File: src/rtl/arm_pkg.sv
// Shared types and constants for the ARM fetch/decode front end.
package arm_pkg;

    localparam int unsigned WORD_W = 32;

    localparam logic [WORD_W-1:0] INSTR_NOP = 32'h0;

    typedef struct packed {
        logic [WORD_W-1:0] pc;
        logic [WORD_W-1:0] instruction;
    } fetch_entry_t;

endpackage

File: src/rtl/if_fetch_queue.sv
// Prefetch FIFO between IF and the IF/ID register; a taken branch (flush)
// discards every buffered entry so wrong-path instructions never reach decode.
module if_fetch_queue #(
    parameter int unsigned DEPTH  = 4,
    parameter int unsigned WORD_W = arm_pkg::WORD_W
) (
    input  logic                       clk,
    input  logic                       rst,
    input  logic                       valid_in,
    input  logic [WORD_W-1:0]          pc_in,
    input  logic [WORD_W-1:0]          instruction_in,
    output logic                       ready_out,
    input  logic                       freeze,
    input  logic                       flush,
    output logic                       valid,
    output logic [WORD_W-1:0]          pc,
    output logic [WORD_W-1:0]          instruction,
    output logic [$clog2(DEPTH):0]     count
);
    import arm_pkg::*;

    localparam int unsigned PTR_W = $clog2(DEPTH);
    localparam int unsigned CNT_W = PTR_W + 1;

    typedef struct packed {
        logic [WORD_W-1:0] pc;
        logic [WORD_W-1:0] instruction;
    } entry_t;

    entry_t             mem [DEPTH];
    logic [PTR_W-1:0]   rd_ptr;
    logic [PTR_W-1:0]   wr_ptr;
    logic               push;
    logic               pop;

    // Handshake: a full queue still accepts when its head leaves this cycle.
    always_comb begin
        valid       = (count != '0);
        pc          = WORD_W'(INSTR_NOP);
        instruction = WORD_W'(INSTR_NOP);
        if (valid) begin
            pc          = mem[rd_ptr].pc;
            instruction = mem[rd_ptr].instruction;
        end
        pop       = valid & ~freeze & ~flush;
        ready_out = (count < CNT_W'(DEPTH)) | pop;
        push      = valid_in & ready_out & ~flush;
    end

    // Storage is not reset; occupancy alone decides what is visible.
    always_ff @(posedge clk) begin
        if (push) begin
            mem[wr_ptr] <= '{pc: pc_in, instruction: instruction_in};
        end
    end

    // Pointers and occupancy; flush wins over push and pop.
    always_ff @(posedge clk or posedge rst) begin
        if (rst) begin
            rd_ptr <= '0;
            wr_ptr <= '0;
            count  <= '0;
        end else if (flush) begin
            rd_ptr <= '0;
            wr_ptr <= '0;
            count  <= '0;
        end else begin
            if (push) begin
                wr_ptr <= wr_ptr + PTR_W'(1);
            end
            if (pop) begin
                rd_ptr <= rd_ptr + PTR_W'(1);
            end
            case ({push, pop})
                2'b10:   count <= count + CNT_W'(1);
                2'b01:   count <= count - CNT_W'(1);
                default: count <= count;
            endcase
        end
    end

endmodule

File: config.mk
export PLATFORM = ihp-sg13g2
export DESIGN_NAME = if_fetch_queue
export DESIGN_NICKNAME = d
export VERILOG_FILES = /design/src/rtl/arm_pkg.sv /design/src/rtl/if_fetch_queue.sv
export SDC_FILE = /design/constraint.sdc
export NUM_CORES = 1
export LEC_CHECK = 0
export CORE_MARGIN = 24
export CORE_UTILIZATION = 56
export CTS_CLUSTER_DIAMETER = 150
export DETAILED_ROUTE_END_ITERATION = 16
export DONT_BUFFER_PORTS = 1
export GPL_TIMING_DRIVEN = 0
export PLACE_DENSITY = 0.88
export SLEW_MARGIN = 20
export SYNTH_ARGS = -nofsm -noshare
export SYNTH_HDL_FRONTEND = slang
export SYNTH_SLANG_ARGS = --single-unit
File: constraint.sdc
create_clock -name clk -period 1 [get_ports clk]
set_input_delay 0 -clock clk [delete_from_list [all_inputs] [get_ports clk]]
set_output_delay 0 -clock clk [all_outputs]
set_load 0.02 [all_outputs]
==> metrics, run 1 <==
run status=finished, violations left; violated checks=negative setup slack; total global-route track usage=9.39%; first-pass GRT wire length=65200 µm; top-level port count=138; worst hold-check slack=0.0137 ns; Startpoint Class=register; transition at the pin with the smallest max-transition slack=0.483 ns; Clock Pin Slew Worst Setup and Hold Paths=0.03 ns; total of flip-flops plus latches after synthesis=263; Residual DRC=0; required time at the worst-slack endpoint=1.18 ns; TritonCTS clock tree=done; max-slew violations=0; largest net degree at the start of global routing=9; share of final-layout standard cells stronger than drive strength 1=20.0%; Mapped Cells=751; Compound-Gate Fraction of Synth Area=0.259%; Overflow after GRT=0; vias in the first global route=8003; endpoint type of the worst setup path=register; data arrival at the endpoint of the critical path=1.82 ns; number of vias after detailed routing=7120; sequential area share after synthesis=59.3%; number of levels the H-tree was split into=3; average instance area after synthesis=28.9 µm²; antenna diode instance count=0; clock period minus worst slack=1.64 ns; vias per std cell=5.86; final weighted congestion of routability-driven global placement=0.500; unrepaired setup endpoints after global routing=true; Post-DP Area=24400 µm²; highest attainable clock frequency=609 MHz; clock latency of the later-clocked register in the worst-skew pair=0.30 ns; Syn Std Cell Area=21700 µm²; power per cell area=1100 nW/µm²; Leakage=812 nW; Area Growth Syn to Fin=40.5%; worst rel slew slack=80.7%; setup slack after placement=-1.43 ns; 1st-iter DRT viols=351; number of antenna violations at the first check in global routing=0; clock tree root buffer cell=sg13g2_buf_8; VDD IR max=23.5 mV; deepest clock path buffer count=3; FF/Latch Area=12900 µm²; final-layout setup total negative slack=-130.48 ns; Worst Setup Path Type=register to register; nets@finish=1277; number of input and output port buffers inserted=0; share of synthesized area spent on multiplexers=32.6%; Metal4 wire length=541 µm; die boundary height=245 µm; filler instances=1157; core footprint=37900 µm²; number of buffers created by CTS=42; min-delay worst type=input port to asynchronous set/reset pin; number of maximum-capacitance violations=0; Placement Rows=51; Final period util=164%; wire length on Metal2=24700 µm; multi-input gate area in the final layout=8300 µm²; first-pass iteration count of the detailed router=4; number of unique standard cell types used by synthesis=27; initial cell density of the core=57.3%; routed wire length=43200 µm; main combinational cell family by area after synthesis=multiplexers; skew final=0.00778 ns; average routed wire per standard cell=35.6 µm; setup slack after layout=-0.642 ns; commonest non-fill, non-tap cells in the layout=258 x sg13g2_dfrbpq_1, 256 x sg13g2_mux2_1, 256 x sg13g2_tiehi; die extent in x=245 µm; final number of setup-violating endpoints=328; maximum fanout count along the critical path=7; Die Footprint=60000 µm²; basic-gate share of the synthesized area counting and, or, nand and nor cells=4.00%; number of well taps=0; detailed placer's ending HPWL=30200 µm; remaining antenna violation count=0; final hold violation count=0; post-layout instance area=30500 µm²; xor and xnor area share after synthesis=0.200%; Metal3 Routed Length=18000 µm; number of sinks on the clock net=263; total number of yosys warnings=1; most common cell after layout, fill and taps aside=sg13g2_dfrbpq_1; number of max-fanout violations in the final report=0
==> registers in the layout, indices dropped and copies added, names as in the netlist <==
signal,count
count,3
mem,256
rd_ptr,2
wr_ptr,2
==> worst max-delay path: stages (launching register included) <==
cell and delay [ns]:
sg13g2_dfrbpq_2 0.23, sg13g2_buf_8 0.10, sg13g2_buf_16 0.07, sg13g2_o21ai_1 0.18, sg13g2_nand3_1 0.19, sg13g2_or3_1 0.24, sg13g2_buf_16 0.10, sg13g2_buf_16 0.09
sg13g2_buf_1 0.11, sg13g2_buf_16 0.09, sg13g2_mux2_1 0.13
==> through the flow <==
step | cells | total power, mW | utilization (%)
2_1_floorplan | 1006 | 21.9 | -
3_5_place_dp | 1059 | 22.8 | 64.3
4_1_cts | 1199 | 33.4 | 79.3
6_report | 1214 | 33.5 | 80.5
3_3_place_gp | 1006 | 22.6 | 63.2
5_1_grt | 1214 | 34.5 | 80.5
==> layout make-up <==
type,count,share of cell area (%)
flip-flops and latches,263,42.2
multi-input cells,424,27.2
repair buffers,164,12.8
clock buffers,49,6.64
tie cells,256,6.08
plain buffers,51,4.90
inverters,6,0.125
clock inverters,1,0.0178
==> Yosys cell counts <==
| library cell | instances | area, µm² |
|---|---|---|
| sg13g2_a21o_1 | 1 | 12.7 |
| sg13g2_buf_2 | 32 | 290 |
| sg13g2_nor2b_1 | 65 | 590 |
| sg13g2_nand2b_1 | 2 | 18.1 |
| sg13g2_nor3_1 | 6 | 54.4 |
| sg13g2_nor2_1 | 7 | 50.8 |
| sg13g2_a21oi_1 | 1 | 9.07 |
| sg13g2_a22oi_1 | 1 | 10.8 |
| sg13g2_buf_16 | 6 | 272 |
| sg13g2_mux2_1 | 256 | 4640 |
| sg13g2_nor4_1 | 2 | 21.8 |
| sg13g2_tiehi | 1 | 7.26 |
| sg13g2_buf_4 | 4 | 58.1 |
| sg13g2_buf_1 | 13 | 94.3 |
| sg13g2_or3_1 | 3 | 38.1 |
| sg13g2_a221oi_1 | 1 | 14.5 |
| sg13g2_mux4_1 | 64 | 2440 |
| sg13g2_and2_1 | 2 | 18.1 |
| sg13g2_nand2_1 | 3 | 21.8 |
| sg13g2_or2_1 | 1 | 9.07 |
| sg13g2_o21ai_1 | 1 | 9.07 |
| sg13g2_inv_1 | 6 | 32.7 |
| sg13g2_nand4_1 | 1 | 10.9 |
| sg13g2_xnor2_1 | 3 | 43.5 |
| sg13g2_dfrbpq_1 | 263 | 12900 |
| sg13g2_nand3_1 | 4 | 36.3 |
| sg13g2_buf_8 | 2 | 47.2 |
==> final timing paths <==
path / slack, ns / endpoint / startpoint / cells after the start
max: -0.64 / mem[1][3] / count[2] / 10
min: 0.01 / count[2] / rst / 1
max reg2reg: -0.64 / mem[1][3] / count[2] / 10
min reg2reg: 0.31 / mem[0][45] / mem[0][45] / 1
max in group asynchronous: 0.96 / wr_ptr[1] / rst / 1
min in group clk: 0.02 / count[1] / flush / 3
==> metal layers <==
metal	part of all wire (%)	track usage (%)
Metal2	57	24.6
Metal3	42	14.0
Metal4	1.3	0.106
Metal5	0	0
==> timing repair <==
item                       in CTS  in global routing
hold buffers                   64                  1
gates resized for setup       304                 40
setup endpoints to repair     324                328
pin swaps                       6                  5
cloned                          0                  0
setup buffers                  27                 22
hold endpoints to repair      256                  1
==> cells by family (layout without fill, tap and decap cells) <==
group	count (synthesis)	in the layout
XOR/XNOR	3	3
other	1	256
multiplexers	320	320
buffers and inverters	63	271
AND/OR/NAND/NOR	96	96
flip-flops	263	263
AO/OA/AOI/OAI	5	5
==> where the power goes <==
group          switching, mW  internal (mW)
sequential              1.04           18.0
combinational           1.53           3.36
clock                   3.17           6.45
Power figures use the tool's default switching activity.
==> run 2: changes to the inputs <==
--- a/config.mk
+++ b/config.mk
@@ -7,6 +7,7 @@
 export LEC_CHECK = 0
 export CORE_MARGIN = 24
 export CORE_UTILIZATION = 56
+export CTS_BUF_LIST = sg13g2_buf_4
 export CTS_CLUSTER_DIAMETER = 150
 export DETAILED_ROUTE_END_ITERATION = 16
 export DONT_BUFFER_PORTS = 1
==> run 2 against run 1 <==
Non-clock buffer count rose by 18; sequential power barely moved; the flow still finishes with violations (negative setup slack); via count increased by 1.0%; register-to-register slack better by 0.04 ns; sequential share of layout area grew 1.0 points; critical path type unchanged.
==> metrics, run 2 (synthesis results as in run 1) <==
Worst Setup Path Type=register to register; R2R Path Start=count[2]; 1st-iter DRT viols=331; Placement Rows=51; Final period util=160%; number of well taps=0; die boundary height=245 µm; total global-route track usage=8.99%; antenna diode instance count=0; Clock Pin Slew Worst Setup and Hold Paths=0.06 ns; number of max-fanout violations in the final report=0; number of sinks on the clock net=263; nets@finish=1295; detailed placer's ending HPWL=30200 µm; worst rel slew slack=82.1%; violated checks=negative setup slack; share of final-layout standard cells stronger than drive strength 1=21.2%; setup slack after placement=-1.43 ns; clock latency of the later-clocked register in the worst-skew pair=0.38 ns; clock period minus worst slack=1.60 ns; maximum fanout count along the critical path=8; Residual DRC=0; post-layout instance area=29800 µm²; commonest non-fill, non-tap cells in the layout=259 x sg13g2_dfrbpq_1, 256 x sg13g2_mux2_1, 256 x sg13g2_tiehi; Post-DP Area=24400 µm²; number of buffers created by CTS=42; vias per std cell=5.84; final hold violation count=0; final number of setup-violating endpoints=327; min-delay worst type=input port to register; number of levels the H-tree was split into=3; Area Growth Syn to Fin=37.2%; unrepaired setup endpoints after global routing=true; first-pass iteration count of the detailed router=4; number of input and output port buffers inserted=0; initial cell density of the core=57.3%; register containing the most flip-flops in the final layout=mem; number of antenna violations at the first check in global routing=0; core footprint=37900 µm²; TritonCTS clock tree=done; final-layout setup total negative slack=-118.51 ns; largest net degree at the start of global routing=9; setup slack on the worst flop-to-flop path=-0.60 ns; highest attainable clock frequency=625 MHz; timing startpoint of the critical path=count[2]; clock tree root buffer cell=sg13g2_buf_4; transition at the pin with the smallest max-transition slack=0.449 ns; VDD IR max=33.4 mV; final design utilization=78.6%; number of maximum-capacitance violations=0; first-pass GRT wire length=62700 µm; endpoint type of the worst setup path=register; max-slew violations=0; routed wire length=42800 µm; required time at the worst-slack endpoint=1.26 ns; largest registers=mem: 256 flops, count: 3 flops; number of vias after detailed routing=7193; die extent in x=245 µm; final weighted congestion of routability-driven global placement=0.500; remaining antenna violation count=0; Overflow after GRT=0; power per cell area=940 nW/µm²; run status=finished, violations left; total chip power=28.0 mW; flip-flop count of the largest register, all copies and words added=256; setup slack after layout=-0.599 ns; average routed wire per standard cell=34.8 µm; filler instances=1236; Leakage=824 nW; most common cell after layout, fill and taps aside=sg13g2_dfrbpq_1; vias in the first global route=7958; skew final=0.00676 ns; Startpoint Class=register; Die Footprint=60000 µm²; HP Start=freeze; data arrival at the endpoint of the critical path=1.86 ns; deepest clock path buffer count=3; top-level port count=138
## run 2: layer usage
metal,routed length (µm),part of all wire (%),GRT usage (%),vias to the layer above
Metal5,0,0,0,-
Metal4,500,1.2,0,0
Metal3,17800,42,14.0,75
Metal2,24500,57,22.9,3374
Metal1,-,-,-,3744
## run 2: worst max-delay path, cell delays in order (launching register included)
cell and delay (ns):
sg13g2_dfrbpq_2 0.24, sg13g2_buf_8 0.10, sg13g2_buf_16 0.07, sg13g2_o21ai_1 0.17
sg13g2_nand3_1 0.17, sg13g2_or3_1 0.23, sg13g2_buf_16 0.10, sg13g2_buf_16 0.09
sg13g2_buf_16 0.08, sg13g2_buf_16 0.08, sg13g2_mux2_1 0.14
## run 2: path summary, 6_finish.rpt
| path | depth (start not counted) | to |
|---|---|---|
| max | 10 | mem[1][18] |
| min | 5 | rd_ptr[0] |
| max reg2reg | 10 | mem[1][18] |
| min reg2reg | 1 | mem[3][41] |
| max in group asynchronous | 2 | wr_ptr[0] |
| min in group asynchronous | 2 | rd_ptr[0] |
## run 2: power by group
group | internal [mW] | switching (mW)
Clock | 1.81 | 2.33
Sequential | 17.9 | 1.02
Combinational | 3.44 | 1.53
Total | 23.1 | 4.89
## run 2: what timing repair did
item / 4_1_cts / 5_1_grt
pin swaps: 6 / 7
hold endpoints to repair: 269 / 0
hold buffers: 67 / 0
setup endpoints to repair: 324 / 329
setup buffers: 28 / 37
resized for setup: 267 / 95
## run 2: area by class of cell
class	count	area, µm²	share of cell area [%]
Sequential cell	263	12900	43.2
Multi-Input combinational cell	424	8310	27.9
Timing Repair Buffer	183	4450	14.9
Tie cell	256	1860	6.23
Buffer	50	1550	5.18
Clock buffer	49	711	2.38
Inverter	6	45.4	0.152
Clock inverter	1	5.44	0.0183
## run 2: per-stage QoR
stage / hold slack [ns] / instances
final: 0.0373 / 1232
after global routing: 0.00221 / 1232
after CTS: 0.00613 / 1202
after detailed placement: 0.132 / 1059
after global placement: 0.131 / 1006
after floorplan: 0.123 / 1006
==> run 3: changes to the inputs <==
--- a/config.mk
+++ b/config.mk
@@ -5,6 +5,7 @@
 export SDC_FILE = /design/constraint.sdc
 export NUM_CORES = 1
 export LEC_CHECK = 0
+export ABC_AREA = 1
 export CORE_MARGIN = 24
 export CORE_UTILIZATION = 56
 export CTS_BUF_LIST = sg13g2_buf_4
==> run 3 against run 2 <==
The flow finishes with violations (negative hold slack, negative setup slack); first-iteration DRC count increased to 5.8 times the previous value; highest routed layer is now Metal5; sequential share of layout area decreased by 8.9 points; utilization increased by 12 points; synthesized area increased by 9.3%; cell count increased by 68%.
==> metrics, run 3 <==
die extent in x=254 µm; instance count after placement with tap cells included=1820; number of max-fanout violations in the final report=0; number of antenna violations at the first check in global routing=0; Metal3 Routed Length=32200 µm; flip-flop count of the largest register, all copies and words added=256; Hold Path Sink=wr_ptr[0]; number of well taps=0; 1st-iter DRT viols=1924; detailed placer's ending HPWL=42000 µm; core footprint=41300 µm²; dominant cell type by area after synthesis=sg13g2_dfrbpq_1; final hold violation count=1; endpoint type of the worst setup path=register; number of maximum-capacitance violations=0; clock latency of the later-clocked register in the worst-skew pair=0.41 ns; largest net degree at the start of global routing=9; Syn Std Cell Area=23800 µm²; Leakage=752 nW; R2R Path Start=count[2]; first-pass GRT wire length=106000 µm; data arrival at the endpoint of the critical path=1.87 ns; worst hold-check slack=-0.0243 ns; antenna diode instance count=0; final number of setup-violating endpoints=329; Residual DRC=0; number of cell instances on the worst register-to-register path=12; deepest clock path buffer count=3; main flop type after synthesis=sg13g2_dfrbpq_1; initial cell density of the core=57.6%; TritonCTS clock tree=done; Worst Setup Path Type=register to register; worst rel slew slack=90.5%; capturing point of the worst reg2reg path=mem[1][0]; total global-route track usage=14.5%; number of input and output port buffers inserted=0; setup slack on the worst flop-to-flop path=-0.64 ns; skew final=0.0262 ns; clock period minus worst slack=1.64 ns; Metal4 wire length=15400 µm; vias per std cell=7.10; Die Footprint=64500 µm²; share of final-layout standard cells stronger than drive strength 1=29.9%; nets@finish=2137; wire length on Metal2=40400 µm; Post-CTS Hold Fix Bufs=67; total number of yosys warnings=1; Clock Pin Slew Worst Setup and Hold Paths=0.07 ns; remaining antenna violation count=0; die boundary height=254 µm; average routed wire per standard cell=42.5 µm; most common cell after layout, fill and taps aside=sg13g2_o21ai_1; required time at the worst-slack endpoint=1.23 ns; leading post-synthesis cells by cell area=sg13g2_dfrbpq_1 54%, sg13g2_o21ai_1 12%, sg13g2_nand2_1 8.3%; final-layout setup total negative slack=-155.93 ns; transition at the pin with the smallest max-transition slack=0.239 ns; sequential area share after synthesis=54.2%; min-delay worst type=input port to register; total of flip-flops plus latches after synthesis=263; Yosys top cell area share=54.2%; dominant cell by count in the synthesized netlist=sg13g2_o21ai_1; total chip power=46.9 mW; clock tree root buffer cell=sg13g2_buf_4; largest registers=mem: 256 flops, count: 3 flops; unrepaired setup endpoints after global routing=true; average instance area after synthesis=16.3 µm²; number of buffers created by CTS=42; Final period util=164%; violated checks=negative hold slack, negative setup slack; final weighted congestion of routability-driven global placement=0.529; number of sinks on the clock net=263; Area Growth Syn to Fin=57.8%; number of vias after detailed routing=14700; Mapped Cells=1460; number of non-filler instances in the completed layout=2074; run status=finished, violations left; register containing the most flip-flops in the final layout=mem; Overflow after GRT=0; commonest non-fill, non-tap cells in the layout=326 x sg13g2_o21ai_1, 258 x sg13g2_dfrbpq_1, 256 x sg13g2_tiehi; VDD IR max=18.5 mV; HP Start=valid_in; vias in the first global route=12800; Placement Rows=53; maximum fanout count along the critical path=8; Startpoint Class=register; power per cell area=1250 nW/µm²; setup slack after layout=-0.640 ns; number of unique standard cell types used by synthesis=16; max-slew violations=0; routed wire length=88100 µm; number of levels the H-tree was split into=3; highest attainable clock frequency=610 MHz; cell count of the worst hold path=5; top-level port count=138; commonest cells in the synthesized netlist=326 x sg13g2_o21ai_1, 273 x sg13g2_nand2_1, 263 x sg13g2_dfrbpq_1, 144 x sg13g2_inv_1, 132 x sg13g2_a21oi_1; first-pass iteration count of the detailed router=5
==> run 3: per-layer routing <==
metal / GRT usage [%] / share of wire [%] / vias up
Metal5: 0 / 0.11 / -
Metal4: 2.63 / 18 / 30
Metal3: 19.4 / 37 / 1640
Metal2: 38.4 / 46 / 7110
Metal1: - / - / 5944
==> run 3: layout make-up <==
class	count	area, µm²
sequential	263	12900
multi-input combinational	942	9200
buffer	99	3500
timing repair buffer	320	8530
clock inverter	1	5.44
clock buffer	49	711
inverter	144	816
fill	788	3740
tie	256	1860
==> run 3: timing repair <==
item | CTS | global route
setup endpoints to repair | 327 | 329
setup buffers | 89 | 73
pin swaps | 117 | 88
gates resized for setup | 791 | 205
hold endpoints to repair | 270 | 1
==> run 3: how the worst max path moves through the flow <==
| stage | from | to | slack [ns] | cells past startpoint |
|---|---|---|---|---|
| global placement | count[0] | instruction[20] | -0.41 | 6 |
| finish | count[2] | mem[1][0] | -0.64 | 12 |
| global route | count[2] | wr_ptr[0] | -0.71 | 15 |
| floorplan | count[2] | mem[1][10] | -0.02 | 9 |
| detailed placement | count[2] | mem[1][43] | -1.14 | 11 |
| CTS | rd_ptr[0] | instruction[2] | -0.35 | 8 |
==> run 3: through the flow <==
stage	hold WS (ns)	util (%)	setup slack (ns)	area (µm²)
6_report	-0.0243	90.9	-0.640	37500
2_1_floorplan	0.123	-	-0.0188	25600
4_1_cts	-0.0875	85.3	-0.351	35200
5_1_grt	-0.0528	90.9	-0.705	37500
3_5_place_dp	0.154	64.0	-1.14	26400
3_3_place_gp	0.146	62.1	-0.412	25600
==> run 3: critical path: stages (launching register included) <==
cell,delay (ns)
sg13g2_dfrbpq_2,0.27
sg13g2_inv_4,0.06
sg13g2_o21ai_1,0.10
sg13g2_nor2_2,0.16
sg13g2_buf_1,0.12
sg13g2_nand3_1,0.11
sg13g2_buf_4,0.12
sg13g2_buf_2,0.08
sg13g2_buf_8,0.07
sg13g2_buf_8,0.07
sg13g2_buf_16,0.07
sg13g2_buf_16,0.07
sg13g2_o21ai_1,0.16
==> run 3: cell families after synthesis <==
kind of cell,count (synthesis),share of synthesized area [%]
flops,263,54.2
buf+inv,254,11.9
compound gates,459,17.5
other cells,1,0.0305
simple gates,483,16.4
==> run 3: power by group <==
group	switching (mW)	internal [mW]	total [mW]
Combinational	10.0	10.2	20.2
Clock	2.73	1.82	4.55
Sequential	2.18	20.0	22.2
